$ cat src/rtl/cpu_ctrl_pkg.sv
// cpu_ctrl_pkg: shared state encodings, opcodes, ALUop codes and control vector
package cpu_ctrl_pkg;
  typedef enum logic [3:0] {
    S_FETCH, S_DECODE, S_MEMADR, S_MEMRD, S_MEMWB, S_MEMWR,
    S_RTYPE_EX, S_RTYPE_WB, S_BEQ_EX, S_JUMP, S_ADDI_EX, S_ADDI_WB
  } state_t;
  localparam logic [5:0] OP_R    = 6'b000000;
  localparam logic [5:0] OP_LW   = 6'b100011;
  localparam logic [5:0] OP_SW   = 6'b101011;
  localparam logic [5:0] OP_BEQ  = 6'b000100;
  localparam logic [5:0] OP_J    = 6'b000010;
  localparam logic [5:0] OP_ADDI = 6'b001000;
  localparam logic [1:0] ALU_ADD   = 2'b00;
  localparam logic [1:0] ALU_SUB   = 2'b01;
  localparam logic [1:0] ALU_FUNCT = 2'b10;
  typedef struct packed {
    logic [1:0] alu_op;
    logic       addi;
    logic       alu_src_a;
    logic [1:0] alu_src_b;
    logic       i_or_d;
    logic       reg_dst;
    logic       mem_to_reg;
    logic [1:0] pc_source;
    logic       pc_write;
    logic       pc_write_cond;
    logic       mem_read;
    logic       mem_write;
    logic       ir_write;
    logic       reg_write;
  } ctrl_t;
endpackage

$ cat src/rtl/main_control_decode.sv
// main_control_decode: maps the current state to the datapath control vector
module main_control_decode
  import cpu_ctrl_pkg::*;
(
  input  state_t i_state,
  input  logic   i_mem_ready,
  output ctrl_t  o_ctrl
);
  // per-state control decode; unlisted fields stay 0
  always_comb begin
    o_ctrl = '0;
    case (i_state)
      S_FETCH: begin
        o_ctrl.mem_read  = 1'b1;
        o_ctrl.alu_src_b = 2'b01;
        o_ctrl.alu_op    = ALU_ADD;
        o_ctrl.ir_write  = i_mem_ready;
        o_ctrl.pc_write  = i_mem_ready;
      end
      S_DECODE: begin
        o_ctrl.alu_src_b = 2'b11;
        o_ctrl.alu_op    = ALU_ADD;
      end
      S_MEMADR: begin
        o_ctrl.alu_src_a = 1'b1;
        o_ctrl.alu_src_b = 2'b10;
        o_ctrl.alu_op    = ALU_ADD;
      end
      S_MEMRD: begin
        o_ctrl.mem_read = 1'b1;
        o_ctrl.i_or_d   = 1'b1;
      end
      S_MEMWR: begin
        o_ctrl.mem_write = 1'b1;
        o_ctrl.i_or_d    = 1'b1;
      end
      S_MEMWB: begin
        o_ctrl.reg_write  = 1'b1;
        o_ctrl.mem_to_reg = 1'b1;
      end
      S_RTYPE_EX: begin
        o_ctrl.alu_src_a = 1'b1;
        o_ctrl.alu_op    = ALU_FUNCT;
      end
      S_RTYPE_WB: begin
        o_ctrl.reg_write = 1'b1;
        o_ctrl.reg_dst   = 1'b1;
      end
      S_BEQ_EX: begin
        o_ctrl.alu_src_a     = 1'b1;
        o_ctrl.alu_op        = ALU_SUB;
        o_ctrl.pc_write_cond = 1'b1;
        o_ctrl.pc_source     = 2'b01;
      end
      S_JUMP: begin
        o_ctrl.pc_write  = 1'b1;
        o_ctrl.pc_source = 2'b10;
      end
      S_ADDI_EX: begin
        o_ctrl.alu_src_a = 1'b1;
        o_ctrl.alu_src_b = 2'b10;
        o_ctrl.alu_op    = ALU_FUNCT;
        o_ctrl.addi      = 1'b1;
      end
      S_ADDI_WB: o_ctrl.reg_write = 1'b1;
      default: o_ctrl = '0;
    endcase
  end
endmodule

$ cat src/rtl/main_control_fsm.sv
// main_control_fsm: multi-cycle CPU main controller with memory wait handshake
module main_control_fsm
  import cpu_ctrl_pkg::*;
(
  input  logic       clk,
  input  logic       reset,
  input  logic [5:0] opcode,
  input  logic       mem_ready,
  output logic [1:0] ALUop,
  output logic       addi,
  output logic       ALUSrcA,
  output logic [1:0] ALUSrcB,
  output logic       IorD,
  output logic       RegDst,
  output logic       MemtoReg,
  output logic [1:0] PCSource,
  output logic       PCWrite,
  output logic       PCWriteCond,
  output logic       MemRead,
  output logic       MemWrite,
  output logic       IRWrite,
  output logic       RegWrite,
  output logic       illegal_op,
  output logic [3:0] state
);
  state_t r_state;
  ctrl_t  w_ctrl;
  logic   w_legal;
  assign w_legal = opcode inside {OP_R, OP_LW, OP_SW, OP_BEQ, OP_J, OP_ADDI};
  main_control_decode u_decode (
    .i_state    (r_state),
    .i_mem_ready(mem_ready),
    .o_ctrl     (w_ctrl)
  );
  // state register; reset wins over every transition, including memory waits
  always_ff @(posedge clk) begin
    if (reset) r_state <= S_FETCH;
    else case (r_state)
      S_FETCH:    if (mem_ready) r_state <= S_DECODE;
      S_DECODE:   r_state <= (opcode == OP_LW || opcode == OP_SW) ? S_MEMADR :
                             (opcode == OP_R)    ? S_RTYPE_EX :
                             (opcode == OP_BEQ)  ? S_BEQ_EX :
                             (opcode == OP_J)    ? S_JUMP :
                             (opcode == OP_ADDI) ? S_ADDI_EX : S_FETCH;
      S_MEMADR:   r_state <= (opcode == OP_SW) ? S_MEMWR : S_MEMRD;
      S_MEMRD:    if (mem_ready) r_state <= S_MEMWB;
      S_MEMWR:    if (mem_ready) r_state <= S_FETCH;
      S_RTYPE_EX: r_state <= S_RTYPE_WB;
      S_ADDI_EX:  r_state <= S_ADDI_WB;
      default:    r_state <= S_FETCH;
    endcase
  end
  assign {ALUop, addi, ALUSrcA, ALUSrcB, IorD, RegDst, MemtoReg, PCSource,
          PCWrite, PCWriteCond, MemRead, MemWrite, IRWrite, RegWrite} = reset ? '0 : w_ctrl;
  assign illegal_op = !reset && r_state == S_DECODE && !w_legal;
  assign state = r_state;
endmodule

$ cat config.mk
export PLATFORM = asap7
export DESIGN_NAME = main_control_fsm
export DESIGN_NICKNAME = d
export VERILOG_FILES = /design/src/rtl/cpu_ctrl_pkg.sv /design/src/rtl/main_control_decode.sv /design/src/rtl/main_control_fsm.sv
export SDC_FILE = /design/constraint.sdc
export NUM_CORES = 1
export LEC_CHECK = 0
export BUFFER_PORTS_ARGS = -buffer_cell BUFx2_ASAP7_75t_R
export CAP_MARGIN = 20
export CORE_MARGIN = 1.2
export CORE_UTILIZATION = 52
export CORNER = BC
export CTS_CLUSTER_SIZE = 8
export DETAILED_ROUTE_END_ITERATION = 7
export PLACE_DENSITY = 0.81
export SETUP_SLACK_MARGIN = 10.0
export SKIP_CTS_REPAIR_TIMING = 1
export SYNTH_ARGS = -nofsm -noshare
export SYNTH_HDL_FRONTEND = slang
export SYNTH_HIERARCHICAL = 1
export SYNTH_MINIMUM_KEEP_SIZE = 0
export SYNTH_SLANG_ARGS = --single-unit
$ cat constraint.sdc
# times in ps, capacitances in fF
create_clock -name clk -period 260 [get_ports clk]
set_input_delay 78 -clock clk [delete_from_list [all_inputs] [get_ports clk]]
set_output_delay 78 -clock clk [all_outputs]
set_load 2 [all_outputs]
$ cat asap7_excerpts/config.mk
# From asap7/config.mk (excerpt)
# A value set with ?= is a default, which the design's own settings replace.
export DONT_USE_CELLS          = *x1p*_ASAP7* *xp*_ASAP7*
export DONT_USE_CELLS          += SDF* ICG*
export MIN_ROUTING_LAYER       ?= M2
export MIN_CLK_ROUTING_LAYER   ?= M4
export MAX_ROUTING_LAYER       ?= M7
$ cat asap7_excerpts/tech.lef
# From asap7/lef/asap7_tech_1x_201209.lef (excerpt)
LAYER M2
  TYPE ROUTING ;
  DIRECTION HORIZONTAL ;
  WIDTH 0.018 ;
  PITCH 0.045 0.036 ;
END M2
LAYER M3
  TYPE ROUTING ;
  DIRECTION VERTICAL ;
  PITCH 0.036 ;
  WIDTH 0.018 ;
END M3
LAYER M4
  TYPE ROUTING ;
  DIRECTION HORIZONTAL ;
  PITCH 0.048 ;
  WIDTH 0.024 ;
END M4
LAYER M5
  TYPE ROUTING ;
  DIRECTION VERTICAL ;
  PITCH 0.048 ;
  WIDTH 0.024 ;
END M5
LAYER M6
  TYPE ROUTING ;
  DIRECTION HORIZONTAL ;
  PITCH 0.064 ;
  WIDTH 0.032 ;
END M6
LAYER M7
  TYPE ROUTING ;
  DIRECTION VERTICAL ;
  PITCH 0.064 ;
  WIDTH 0.032 ;
  TYPE ROUTING ;
  DIRECTION VERTICAL ;
END M7
# From asap7/lef/asap7sc7p5t_28_R_1x_220121a.lef (excerpt)
SITE asap7sc7p5t
  CLASS CORE ;
  SIZE 0.054 BY 0.270 ;
END asap7sc7p5t
$ cat asap7_excerpts/setRC.tcl
# From asap7/setRC.tcl (excerpt)
# kohm/um and fF/um, for estimates until the routed wires are extracted.
set_layer_rc -layer M2 -resistance 4.62311E-02 -capacitance 1.84542E-01
set_layer_rc -layer M3 -resistance 3.63251E-02 -capacitance 1.53955E-01
set_layer_rc -layer M4 -resistance 2.03083E-02 -capacitance 1.89434E-01
set_layer_rc -layer M5 -resistance 1.93005E-02 -capacitance 1.71593E-01
set_layer_rc -layer M6 -resistance 1.18619E-02 -capacitance 1.76146E-01
set_layer_rc -layer M7 -resistance 1.25311E-02 -capacitance 1.47030E-01
set_wire_rc -signal -resistance 3.23151E-02 -capacitance 1.73323E-01
set_wire_rc -clock -resistance 5.13971E-02 -capacitance 1.44549E-01
$ cat asap7_excerpts/cells.lib
/* An excerpt, not the whole library; the values are those that the flow read. Cells: for some kinds
   of gate, the type with the most total area after synthesis (run 1). It also covers part of the
   worst setup path after layout (run 1). Delay tables are given for some arcs of that path, cut to
   the rows and columns near its slews and loads. Of an arc's conditions, only those that set its
   delay on the path are kept. Further tables are examples, with their first few index points only.
   Units and nominal conditions, the same in each file, are given once. Everything else is left out.
   */
/* asap7/lib/NLDM/asap7sc7p5t_INVBUF_RVT_FF_nldm_220122.lib.gz */
library (asap7sc7p5t_INVBUF_RVT_FF_nldm_211120) {
  delay_model : table_lookup;
  capacitive_load_unit (1,ff);
  leakage_power_unit : "1pW";
  time_unit : "1ps";
  voltage_unit : "1V";
  nom_temperature : 0;
  nom_voltage : 0.77;
  operating_conditions (PVT_0P77V_0C) {
    process : 1;
    temperature : 0;
    voltage : 0.77;
  }
  lu_table_template (delay_template_7x7_x1) {
    variable_1 : input_net_transition;
    variable_2 : total_output_net_capacitance;
  }
  cell (BUFx3_ASAP7_75t_R) {
    area : 0.08748;
    pin (Y) {
      direction : output;
      function : "A";
      max_capacitance : 92.16;
      timing () {
        related_pin : "A";
        timing_sense : positive_unate;
        timing_type : combinational;
        cell_rise (delay_template_7x7_x1) {
          index_1 ("5, 10");
          index_2 ("1.44, 2.88");
          values ( \
            "11.5991, 13.2707", \
            "13.1278, 14.7776" \
          );
        }
      }
    }
    pin (A) {
      direction : input;
      capacitance : 0.693513;
      rise_capacitance : 0.693366;
      fall_capacitance : 0.693513;
    }
  }
  cell (BUFx6f_ASAP7_75t_R) {
    area : 0.1458;
    leakage_power () {
      value : 260.93;
    }
    pin (Y) {
      direction : output;
      function : "A";
      max_capacitance : 184.32;
    }
    pin (A) {
      direction : input;
      capacitance : 1.33316;
      rise_capacitance : 1.33316;
      fall_capacitance : 1.32962;
    }
  }
  cell (INVx1_ASAP7_75t_R) {
    area : 0.04374;
    pin (Y) {
      direction : output;
      function : "!A";
      max_capacitance : 46.08;
      timing () {
        related_pin : "A";
        timing_sense : negative_unate;
        timing_type : combinational;
        cell_rise (delay_template_7x7_x1) {
          index_1 ("10, 20, 40");
          index_2 ("0.72, 1.44");
          values ( \
            "6.61307, 8.77241", \
            "8.68634, 11.5546", \
            "11.5826, 15.3862" \
          );
        }
      }
    }
    pin (A) {
      direction : input;
      capacitance : 0.683716;
      rise_capacitance : 0.683678;
      fall_capacitance : 0.683716;
    }
  }
}
/* asap7/lib/NLDM/asap7sc7p5t_OA_RVT_FF_nldm_211120.lib.gz */
library (asap7sc7p5t_OA_RVT_FF_nldm_211120) {
  lu_table_template (delay_template_7x7_x1) {
    variable_1 : input_net_transition;
    variable_2 : total_output_net_capacitance;
  }
  cell (OA211x2_ASAP7_75t_R) {
    area : 0.11664;
    pin (Y) {
      direction : output;
      function : "(A1 * B * C) + (A2 * B * C)";
      max_capacitance : 92.16;
      timing () {
        related_pin : "B";
        timing_sense : positive_unate;
        timing_type : combinational;
        when : "(A1 * A2 * C)";
        cell_fall (delay_template_7x7_x1) {
          index_1 ("10, 20, 40");
          index_2 ("1.44, 2.88, 5.76");
          values ( \
            "27.1545, 30.0301, 34.6137", \
            "30.2822, 33.1619, 37.7473", \
            "37.2423, 40.0897, 44.6696" \
          );
        }
      }
    }
    pin (A1) {
      direction : input;
      capacitance : 0.541166;
      rise_capacitance : 0.536639;
      fall_capacitance : 0.541166;
    }
    pin (A2) {
      direction : input;
      capacitance : 0.570419;
      rise_capacitance : 0.570067;
      fall_capacitance : 0.570419;
    }
    pin (B) {
      direction : input;
      capacitance : 0.437017;
      rise_capacitance : 0.437017;
      fall_capacitance : 0.430291;
    }
    pin (C) {
      direction : input;
      capacitance : 0.447261;
      rise_capacitance : 0.447261;
      fall_capacitance : 0.439142;
    }
  }
}
/* asap7/lib/NLDM/asap7sc7p5t_SIMPLE_RVT_FF_nldm_211120.lib.gz */
library (asap7sc7p5t_SIMPLE_RVT_FF_nldm_250407) {
  lu_table_template (delay_template_7x7) {
    variable_1 : input_net_transition;
    variable_2 : total_output_net_capacitance;
  }
  power_lut_template (power_template_7x7) {
    variable_1 : input_transition_time;
    variable_2 : total_output_net_capacitance;
  }
  cell (AND2x2_ASAP7_75t_R) {
    area : 0.08748;
    cell_leakage_power : 91.3895;
    leakage_power () {
      value : 91.3895;
    }
    pin (Y) {
      direction : output;
      function : "(A * B)";
      max_capacitance : 92.16;
      internal_power () {
        related_pin : "B";
        rise_power (power_template_7x7) {
          index_1 ("5, 10");
          index_2 ("1.44, 2.88");
          values ( \
            "0.577474, 0.596758", \
            "0.568742, 0.585598" \
          );
        }
      }
    }
    pin (A) {
      direction : input;
      capacitance : 0.565527;
      rise_capacitance : 0.565527;
      fall_capacitance : 0.554236;
    }
    pin (B) {
      direction : input;
      capacitance : 0.577011;
      rise_capacitance : 0.576139;
      fall_capacitance : 0.577011;
    }
  }
  cell (NOR3x1_ASAP7_75t_R) {
    area : 0.16038;
    pin (Y) {
      direction : output;
      function : "(!A * !B * !C)";
      max_capacitance : 46.08;
      timing () {
        related_pin : "C";
        timing_sense : negative_unate;
        timing_type : combinational;
        cell_fall (delay_template_7x7) {
          index_1 ("5, 10");
          index_2 ("0.72, 1.44, 2.88");
          values ( \
            "9.46702, 11.3355, 14.909", \
            "10.9553, 12.8397, 16.4296" \
          );
        }
      }
    }
    pin (A) {
      direction : input;
      capacitance : 1.43523;
      rise_capacitance : 1.43523;
      fall_capacitance : 1.43052;
    }
    pin (B) {
      direction : input;
      capacitance : 1.39649;
      rise_capacitance : 1.34722;
      fall_capacitance : 1.39649;
    }
    pin (C) {
      direction : input;
      capacitance : 1.3572;
      rise_capacitance : 1.30257;
      fall_capacitance : 1.3572;
    }
  }
  cell (OR5x1_ASAP7_75t_R) {
    area : 0.11664;
    pin (Y) {
      direction : output;
      function : "(A) + (B) + (C) + (D) + (E)";
      max_capacitance : 46.08;
      timing () {
        related_pin : "B";
        timing_sense : positive_unate;
        timing_type : combinational;
        cell_fall (delay_template_7x7) {
          index_1 ("10, 20");
          index_2 ("0.72, 1.44");
          values ( \
            "28.5754, 31.7457", \
            "30.6456, 33.8186" \
          );
        }
      }
    }
    pin (A) {
      direction : input;
      capacitance : 0.56734;
      rise_capacitance : 0.56734;
      fall_capacitance : 0.565436;
    }
    pin (B) {
      direction : input;
      capacitance : 0.522478;
      rise_capacitance : 0.511084;
      fall_capacitance : 0.522478;
    }
    pin (C) {
      direction : input;
      capacitance : 0.520474;
      rise_capacitance : 0.508527;
      fall_capacitance : 0.520474;
    }
    pin (D) {
      direction : input;
      capacitance : 0.52088;
      rise_capacitance : 0.508005;
      fall_capacitance : 0.52088;
    }
    pin (E) {
      direction : input;
      capacitance : 0.561649;
      rise_capacitance : 0.547954;
      fall_capacitance : 0.561649;
    }
  }
}
/* asap7/lib/NLDM/asap7sc7p5t_SEQ_RVT_FF_nldm_220123.lib */
library (asap7sc7p5t_SEQ_RVT_FF_nldm_220123) {
  cell (DFFHQNx1_ASAP7_75t_R) {
    area : 0.2916;
    leakage_power () {
      value : 150.698;
    }
    pin (QN) {
      direction : output;
      function : "IQN";
      max_capacitance : 46.08;
    }
    pin (CLK) {
      direction : input;
      capacitance : 0.52201;
      rise_capacitance : 0.517449;
      fall_capacitance : 0.52201;
    }
    pin (D) {
      direction : input;
      capacitance : 0.62135;
      rise_capacitance : 0.62135;
      fall_capacitance : 0.619256;
    }
    ff (IQN,IQNN) {
      clocked_on : "CLK";
      next_state : "!D";
    }
  }
}
== Word level (Yosys, flattened, before mapping) ==
Cells that the tools add are included.

* Bits in registers: 4
* Input bits: 9
* Output and inout port bits: 22
* Logic and storage cells: 60

* Equality and inequality tests: 19
* Muxes and demuxes: 25
* Reduce and logical (&&, ||, !) cells: 15

{| class="wikitable"
|+ Operators by type and width
! operator !! number
|-
| $mux W4 || 8
|-
| $pmux W4 S7 || 1
|-
| $mux W17 || 1
|-
| $eq A4 B3 Y1 const B || 4
|-
| $eq A4 B4 Y1 const B || 4
|-
| $eq A6 B6 Y1 const B || 2
|-
| $mux W1 || 10
|-
| $eq A4 B2 Y1 const B || 2
|-
| $pmux W2 S2 || 2
|-
| $reduce_or A2 Y1 || 4
|-
| $eq A6 B2 Y1 const B || 1
|-
| $eq A6 B3 Y1 const B || 1
|-
| $eq A6 B4 Y1 const B || 1
|-
| $logic_not A6 Y1 || 1
|-
| $ne A2 B2 Y1 const B || 3
|-
| $pmux W2 S3 || 1
|-
| $reduce_bool A6 Y1 || 1
|-
| $eq A4 B1 Y1 const B || 1
|-
| $logic_not A4 Y1 || 1
|-
| $reduce_or A4 Y1 || 1
|-
| $mux W3 || 1
|-
| $reduce_and A3 Y1 || 1
|-
| $reduce_or A3 Y1 || 1
|-
| $logic_and A1 B1 Y1 || 2
|-
| 3 further kinds || 4
|}

== Depth between registers and ports, before layout ==
Gate-level depths: netlist (run 1).

* Depth after elaboration: 7
* Mapped depth: 7
* Gate-level depth less buffers: 5

== Modules after synthesis ==
Netlist (run 1), hierarchy kept.

{| class="wikitable"
|+ By module, submodules not included
! module !! times used !! cells each !! area an instance (µm²) !! sequential area each (µm²)
|-
| main_control_fsm || 1 || 80 || 9.725 || 1.166
|-
| main_control_decode || 1 || 38 || 3.441 || 0.000
|}

== Worst setup path after synthesis (run 1) ==
No wires, ideal clock.

* Path type: input to output
* Start: input port opcode[1]
* End: output port illegal_op
* Data arrival time: 171.5 ps
* Required time: 182.0 ps
* Setup slack: 10.5 ps
* Stages on the path: 5
* Path buffers: 1
* Cell sequence: BUFx6f -> XOR2x1 -> OA211x2 -> OR5x1 -> INVx1

* Word-level cells in the longest chain between the ends: 4

{| class="wikitable"
|+ RTL lines
! element !! line !! source
|-
| start, declared || main_control_fsm.sv:7 || <nowiki>input logic [5:0] opcode,</nowiki>
|-
| $eq A6 B6 Y1 (tied with other cells) || main_control_fsm.sv:29 || <nowiki>assign w_legal = opcode inside {OP_R, OP_LW, OP_SW, OP_BEQ, OP_J, OP_ADDI};</nowiki>
|-
| $reduce_bool A6 Y1 (*) || main_control_fsm.sv:29 ||
|-
| $logic_not A1 Y1 (*) || main_control_fsm.sv:55 || <nowiki>assign illegal_op = !reset && r_state == S_DECODE && !w_legal;</nowiki>
|-
| $logic_and A1 B1 Y1 (*) || main_control_fsm.sv:55 ||
|-
| end, declared || main_control_fsm.sv:23 || <nowiki>output logic illegal_op,</nowiki>
|}

Mark *: on every way between the ends. The rest lies on a longest branch, timed or not.

== Worst setup path in the final report (run 1) ==
* Start: input port opcode[0]
* End: output port illegal_op

Same word-level chain as after synthesis.

== Use of the excerpt's cells after synthesis (run 1) ==
{| class="wikitable"
|+ Instances and area
! library cell !! number !! area (µm²)
|-
| AND2x2 || 22 || 1.925
|-
| BUFx6f || 8 || 1.166
|-
| DFFHQNx1 || 4 || 1.166
|-
| OA211x2 || 4 || 0.467
|-
| INVx1 || 9 || 0.394
|-
| OR5x1 || 3 || 0.350
|-
| NOR3x1 || 2 || 0.321
|-
| types not in the excerpt (30) || 66 || 7.377
|-
| total || 118 || 13.166
|}

== Cell delays on the worst setup path of the routed design (run 1) ==
Extracted parasitics: loads include the wires, and delays are computed at the effective capacitance, not at the whole load.

* Path type: input to output
* Input arrival: 78.0 ps

{| class="wikitable"
|+ Arcs
! library cell !! arc !! edges !! input wire delay (ps) !! slew at the input (ps) !! load (fF) !! cell delay (ps) !! output arrival (ps)
|-
| BUFx4f || A->Y || rise->rise || 0.1 || 0.2 || 3.69 || 11.4 || 89.5
|-
| NOR3x1 || C->Y || rise->fall || 0.3 || 9.0 || 0.80 || 10.9 || 100.7
|-
| OA211x2 || B->Y || fall->fall || 0.1 || 12.7 || 1.25 || 27.6 || 128.3
|-
| OR5x1 || B->Y || fall->fall || 0.1 || 10.6 || 0.80 || 29.0 || 157.4
|-
| INVx1 || A->Y || fall->rise || 0.0 || 11.6 || 0.85 || 7.3 || 164.8
|-
| BUFx3 || A->Y || rise->rise || 0.1 || 8.5 || 2.24 || 13.5 || 178.4
|}

* Data arrival time: 178.6 ps
* Required time: 182.0 ps
* Setup slack: 3.4 ps

==> results of run 1 <==
==> cell usage in the layout, fill, tap and decap left out, types with 4 or more instances in the layout <==
master    n
BUFx3    28
OA211x2   4
OA21x2    5
AND2x2   21
OR3x1     5
INVx2     4
INVx3     4
INVx1     7
AND3x1    8
BUFx2    26
NAND2x1   5
==> stage by stage <==
step	instances	TNS, ps
final	203	0
after global routing	203	-0.0683
after CTS	186	-6.31
after detailed placement	183	-5.55
after global placement	183	-4.88
after floorplan	118	0
==> worst reg2reg max path, stage delays in order, from the launching register on <==
cell and delay [ps]:
DFFHQNx2 50, BUFx4f 23, XNOR2x2 24, AND4x2 31, NOR2x1 13, OA211x2 29
==> worst max path at each step <==
stage                          start    endpoint  slack (ps)
6_report                   opcode[0]  illegal_op           3
3_5_place_dp               opcode[1]  illegal_op          -6
3_3_place_gp               opcode[1]  illegal_op          -5
2_1_floorplan              opcode[1]  illegal_op          10
4_1_cts                    opcode[1]  illegal_op          -6
5_1_grt        state[3]$_SDFFE_PP0P_  illegal_op       -0.07
==> power by group <==
group          switching, mW  internal (mW)  leakage (nW)  total, mW
registers            0.00504         0.0282         0.732     0.0333
clock network         0.0101         0.0152         0.130     0.0253
logic                 0.0599         0.0675          13.2      0.127
total                 0.0750          0.111          14.0      0.186
==> layout make-up <==
cell class / count / area [um^2] / area share (%)
tap: 36 / 1.05 / 5.81
multi-input combinational: 86 / 9.51 / 52.6
clock buffer: 3 / 0.219 / 1.21
sequential: 4 / 1.20 / 6.62
inverter: 16 / 1.02 / 5.65
timing repair buffer: 57 / 5.03 / 27.8
timing repair inverter: 1 / 0.0437 / 0.242
==> layer usage <==
metal  GRT usage [%]  part of all wire (%)  vias to the layer above
M4              1.59                   9.1                       11
M7                 0                     0                        -
M3              11.7                    49                       77
M2              14.0                    38                      635
M1                 -                     -                      506
M6                 0                     0                        0
M5              2.00                   2.5                        0
==> logic make-up after synthesis <==
logic type	Yosys count
AOI/OAI and AO/OA	19
buffers and inverters	28
and+or+nand+nor	63
DFF	4
adders and majority gates	1
xor gates and xnor gates	3
==> results.py, run 1 <==
metrics = {
    "sta": {
        "fin_ws_ps": 3.40,
        "finalMaxSlewViolations": 0,
        "slew_headroom_pct": 86.9,
        "worstMarginPinSlew_ps": 41.8,
        "finalCritPeriodShare_pct": 98.7,
        "hold_ws_ps": 64.8,
        "clock.fmax_ghz": 3.90,
        "setup-violations-final": 0,
        "fin_crit_ps": 257,
        "finalHoldViolCount": 0,
        "fin_skew_ps": 0.782,
        "rsz0062_at_grt": "yes",
    },
    "placement": {
        "port_buffers": 30,
        "hpwl_um": 216,
        "dpl_worst_slack_ps": -5.55,
        "place_congestion": 0.474,
        "placed_area_um2": 15.7,
    },
    "setup_path": {
        "path_depth": 6,
        "r2r_slack_ps": 86,
        "crit_path_top_delay_cell": "OR5x1",
        "endpoint_kind": "primary output",
        "path_max_fanout": 4,
        "cp.arrival_ps": 179,
        "path_delay_family": "simple AND/OR/NAND/NOR gates",
        "required_ps": 182,
        "r2r_cells": 5,
        "timing.rr.start": "state[0]$_SDFFE_PP0P_",
        "r2r-end": "state[3]$_SDFFE_PP0P_",
        "worst-path-buf-inv": 3,
        "cp-start-kind": "input pin",
        "worstSetupPathType": "in -> out",
        "path_cells": "BUFx4f, NOR3x1, OA211x2, OR5x1, INVx1, BUFx3",
        "slowest_delay_ps": 29,
    },
    "die": {
        "dieArea_um2": 55.2,
        "rows": 18,
        "num_io_pins": 31,
        "dieWidth_um": 7.43,
        "core-area_um2": 24.1,
        "die_h_um": 7.43,
        "start_util_pct": 54.5,
    },
    "cells_and_area": {
        "largest_register_ffs": 4,
        "drive_above_1_share_pct": 70.7,
        "syn2layout_area_growth_pct": 37.2,
        "nets": 178,
        "fillers": 139,
        "fin_util_pct": 74.8,
        "fin_area_um2": 18.1,
        "antenna-diode-count": 0,
    },
    "min_path": {
        "min-delay-start": "reset",
        "hold_path_class": "in -> reg",
        "holdPathStages": 2,
        "hold-path-endpoint": "state[1]$_SDFFE_PP0P_",
    },
    "cts": {
        "tritoncts": "built",
        "clock-sinks": 4,
        "clock_path_buffers": 2,
        "cts.root.buffer_cell": "BUFx2",
        "cts_htree_levels": 1,
        "clkLatencyLatePin_ps": 25,
        "cts_inserted_buffers": 3,
        "clk_pin_slew_ps": 8,
    },
    "power_and_ir_drop": {
        "power_density_nw_per_um2": 10300,
        "power_mw": 0.186,
        "p_leak_nw": 14.0,
        "vdd_drop_max_uv": 3580,
    },
    "logic_synthesis": {
        "synth-compound-area-share_pct": 19.2,
        "syn_inst": 118,
        "synthAdderAreaFrac_pct": 0.997,
        "synth.avg_cell_area_um2": 0.112,
        "synth-xor-area-share_pct": 3.77,
        "ys_types": 37,
        "synthArstFlopShare_pct": 0,
        "yosys.area_share.simple_pct": 47.4,
        "synth_comb_area_leader": "simple AND/OR/NAND/NOR gates",
        "ys_ff_latch": 4,
        "synth_most_common_cell": "AND2x2",
        "synth_nets": 127,
        "synthFlopType": "DFFHQNx1",
        "synth_area_leaders": "AND2x2, BUFx6f, DFFHQNx1",
        "synth_top_cell_by_area": "AND2x2",
        "ys_top_cells_by_count": "AND2x2, INVx1, AND3x1, BUFx6f, NAND2x1",
        "ys_seq_area_share_pct": 8.86,
        "netlist_area_um2": 13.2,
        "yosysTopAreaCellShare_pct": 14.6,
        "yosysWarningCount": 33,
    },
    "global_routing": {
        "grt_max_degree": 19,
        "grt_pass1_wl_um": 458,
        "gr-usage-all-layers_pct": 6.07,
        "grt_pass1_vias": 1052,
        "grt.overflow.total": 0,
    },
    "job": {
        "cap_viol_max_count": 0,
    },
    "route": {
        "route.m4.wl_um": 29,
        "ant_nets": 0,
        "wl_per_cell_um": 1.57,
        "wl_m3_um": 157,
        "routed_wl_um": 318,
        "vias": 1229,
        "m2_length_um": 122,
        "avgViaCountPerCell": 6.05,
        "drc": 0,
        "drt-initial-drc-count": 21,
        "dr.pass1.iters": 2,
    },
    "run_status": {
        "status": "complete, no violations",
    },
}
Power figures use the tool's default switching activity.
==> inputs of run 2 (changes only) <==
--- a/config.mk
+++ b/config.mk
@@ -7,7 +7,6 @@
 export LEC_CHECK = 0
 export BUFFER_PORTS_ARGS = -buffer_cell BUFx2_ASAP7_75t_R
 export CAP_MARGIN = 20
-export CORE_MARGIN = 1.2
 export CORE_UTILIZATION = 52
 export CORNER = BC
 export CTS_CLUSTER_SIZE = 8
==> constraint.sdc (replaced) <==
# times in ps, capacitances in fF
create_clock -name clk -period 260 [get_ports clk]
set_input_delay 78 -clock clk [delete_from_list [all_inputs] [get_ports clk]]
set_output_delay 78 -clock clk [all_outputs]
set_load 5 [all_outputs]
==> results.py, run 2 (synthesis results as in run 1) <==
metrics = {
    "run_status": {
        "status": "finished, violations left",
        "violations": "setup timing",
    },
    "cells_and_area": {
        "syn2layout_area_growth_pct": 42.4,
        "fin_area_um2": 18.7,
        "layout.cells.most_common": "BUFx3",
        "drive_above_1_share_pct": 70.5,
        "final_cell_mix": "BUFx3, AND2x2, BUFx2",
        "nets": 177,
        "fillers": 119,
        "stdcell_count": 202,
        "antenna-diode-count": 0,
        "largest_register_ffs": 4,
    },
    "setup_path": {
        "path_delay_family": "simple AND/OR/NAND/NOR gates",
        "path_max_fanout": 4,
        "endpoint_kind": "primary output",
        "path_cells": "BUFx12f, XOR2x1, OA211x2, OR5x1, INVx2, BUFx6f",
        "r2r_slack_ps": 79,
        "cp.arrival_ps": 183,
        "required_ps": 182,
        "worstSetupPathType": "in -> out",
        "slowest_delay_ps": 32,
        "cp-start-kind": "input pin",
        "worst-path-buf-inv": 3,
        "crit_path_top_delay_cell": "OR5x1",
    },
    "cts": {
        "clock-sinks": 4,
        "clock_path_buffers": 2,
        "cts.root.buffer_cell": "BUFx2",
        "cts_htree_levels": 1,
        "clk_pin_slew_ps": 7,
        "tritoncts": "built",
        "clkLatencyLatePin_ps": 26,
        "cts_inserted_buffers": 3,
    },
    "sta": {
        "worstMarginPinSlew_ps": 44.8,
        "setup_tns_ps": -0.653,
        "fin_crit_ps": 261,
        "finalMaxSlewViolations": 0,
        "setup-violations-final": 1,
        "fin_ws_ps": -0.653,
        "finalCritPeriodShare_pct": 100,
        "slew_headroom_pct": 86.0,
        "fin_skew_ps": 0.830,
        "rsz0062_at_grt": "yes",
        "clock.fmax_ghz": 3.84,
        "finalHoldViolCount": 0,
    },
    "global_routing": {
        "grt_pass1_vias": 1076,
        "grt_busiest_layer": "M2",
        "gr-usage-all-layers_pct": 7.16,
        "grt_max_degree": 19,
        "grt.overflow.total": 0,
        "grt_use_m3_pct": 14.1,
        "m4_usage_pct": 2.27,
        "grt_pass1_wl_um": 469,
        "m2_usage_pct": 15.9,
    },
    "placement": {
        "placedCellCount": 182,
        "dpl_worst_slack_ps": -10.4,
        "port_buffers": 30,
        "placed_area_um2": 15.6,
        "place_congestion": 0.499,
        "hpwl_um": 217,
    },
    "route": {
        "vias": 1294,
        "dr.pass1.iters": 4,
        "avgViaCountPerCell": 6.41,
        "routed_wl_um": 329,
        "ant_nets": 0,
        "wl_per_cell_um": 1.63,
        "drc": 0,
        "drt-initial-drc-count": 31,
    },
    "power_and_ir_drop": {
        "p_leak_nw": 15.2,
        "power_density_nw_per_um2": 11000,
        "power_mw": 0.206,
        "vdd_drop_max_uv": 4100,
    },
    "die": {
        "dieArea_um2": 49.4,
        "dieWidth_um": 7.03,
        "core-area_um2": 24.1,
        "die_h_um": 7.03,
        "num_io_pins": 31,
        "start_util_pct": 54.5,
        "rows": 18,
    },
    "min_path": {
        "hold_path_class": "in -> reg",
    },
    "job": {
        "cap_viol_max_count": 0,
    },
}
==> run 2: changes by cell type in the layout (fill, tap and decap cells not counted) <==
cell    delta
INVx2      -1
AND2x2     -3
BUFx6f     +8
BUFx2     -11
BUFx4f     -2
INVx4      +1
AND2x4     +3
BUFx3      +4
==> run 2: per-stage QoR <==
step           utilization [%]  hold WS [ps]
2_1_floorplan                -          59.9
3_3_place_gp              64.8          69.5
3_5_place_dp              64.8          71.6
4_1_cts                   65.7          64.6
5_1_grt                   77.7          64.7
6_report                  77.7          64.6
==> run 2: layout make-up <==
type	count	area (um^2)	share of cell area [%]
inverters	16	1.05	5.60
clock buffers	3	0.219	1.17
repair buffers	56	5.51	29.4
well taps	36	1.05	5.60
repair inverters	1	0.0437	0.233
multi-input cells	86	9.68	51.6
flip-flops and latches	4	1.20	6.38
==> run 2: final timing paths <==
kind	startpoint	cells after the start	end
worst min-delay path	reset	2	state[1]$_SDFFE_PP0P_
worst max register to register	state[2]$_SDFFE_PP0P_	5	state[3]$_SDFFE_PP0P_
worst max-delay path	opcode[2]	6	illegal_op
worst min register to register	state[3]$_SDFFE_PP0P_	3	state[1]$_SDFFE_PP0P_
==> run 2: routing by layer <==
metal,vias up,routed length [um]
M7,-,0
M6,0,0
M5,0,10
M4,13,37
M3,106,165
M2,671,115
M1,504,-
==> run 2: power by group <==
part	total (mW)	switching, mW	internal [mW]
Clock	0.0251	0.00992	0.0152
Sequential	0.0342	0.00593	0.0283
Combinational	0.147	0.0717	0.0748
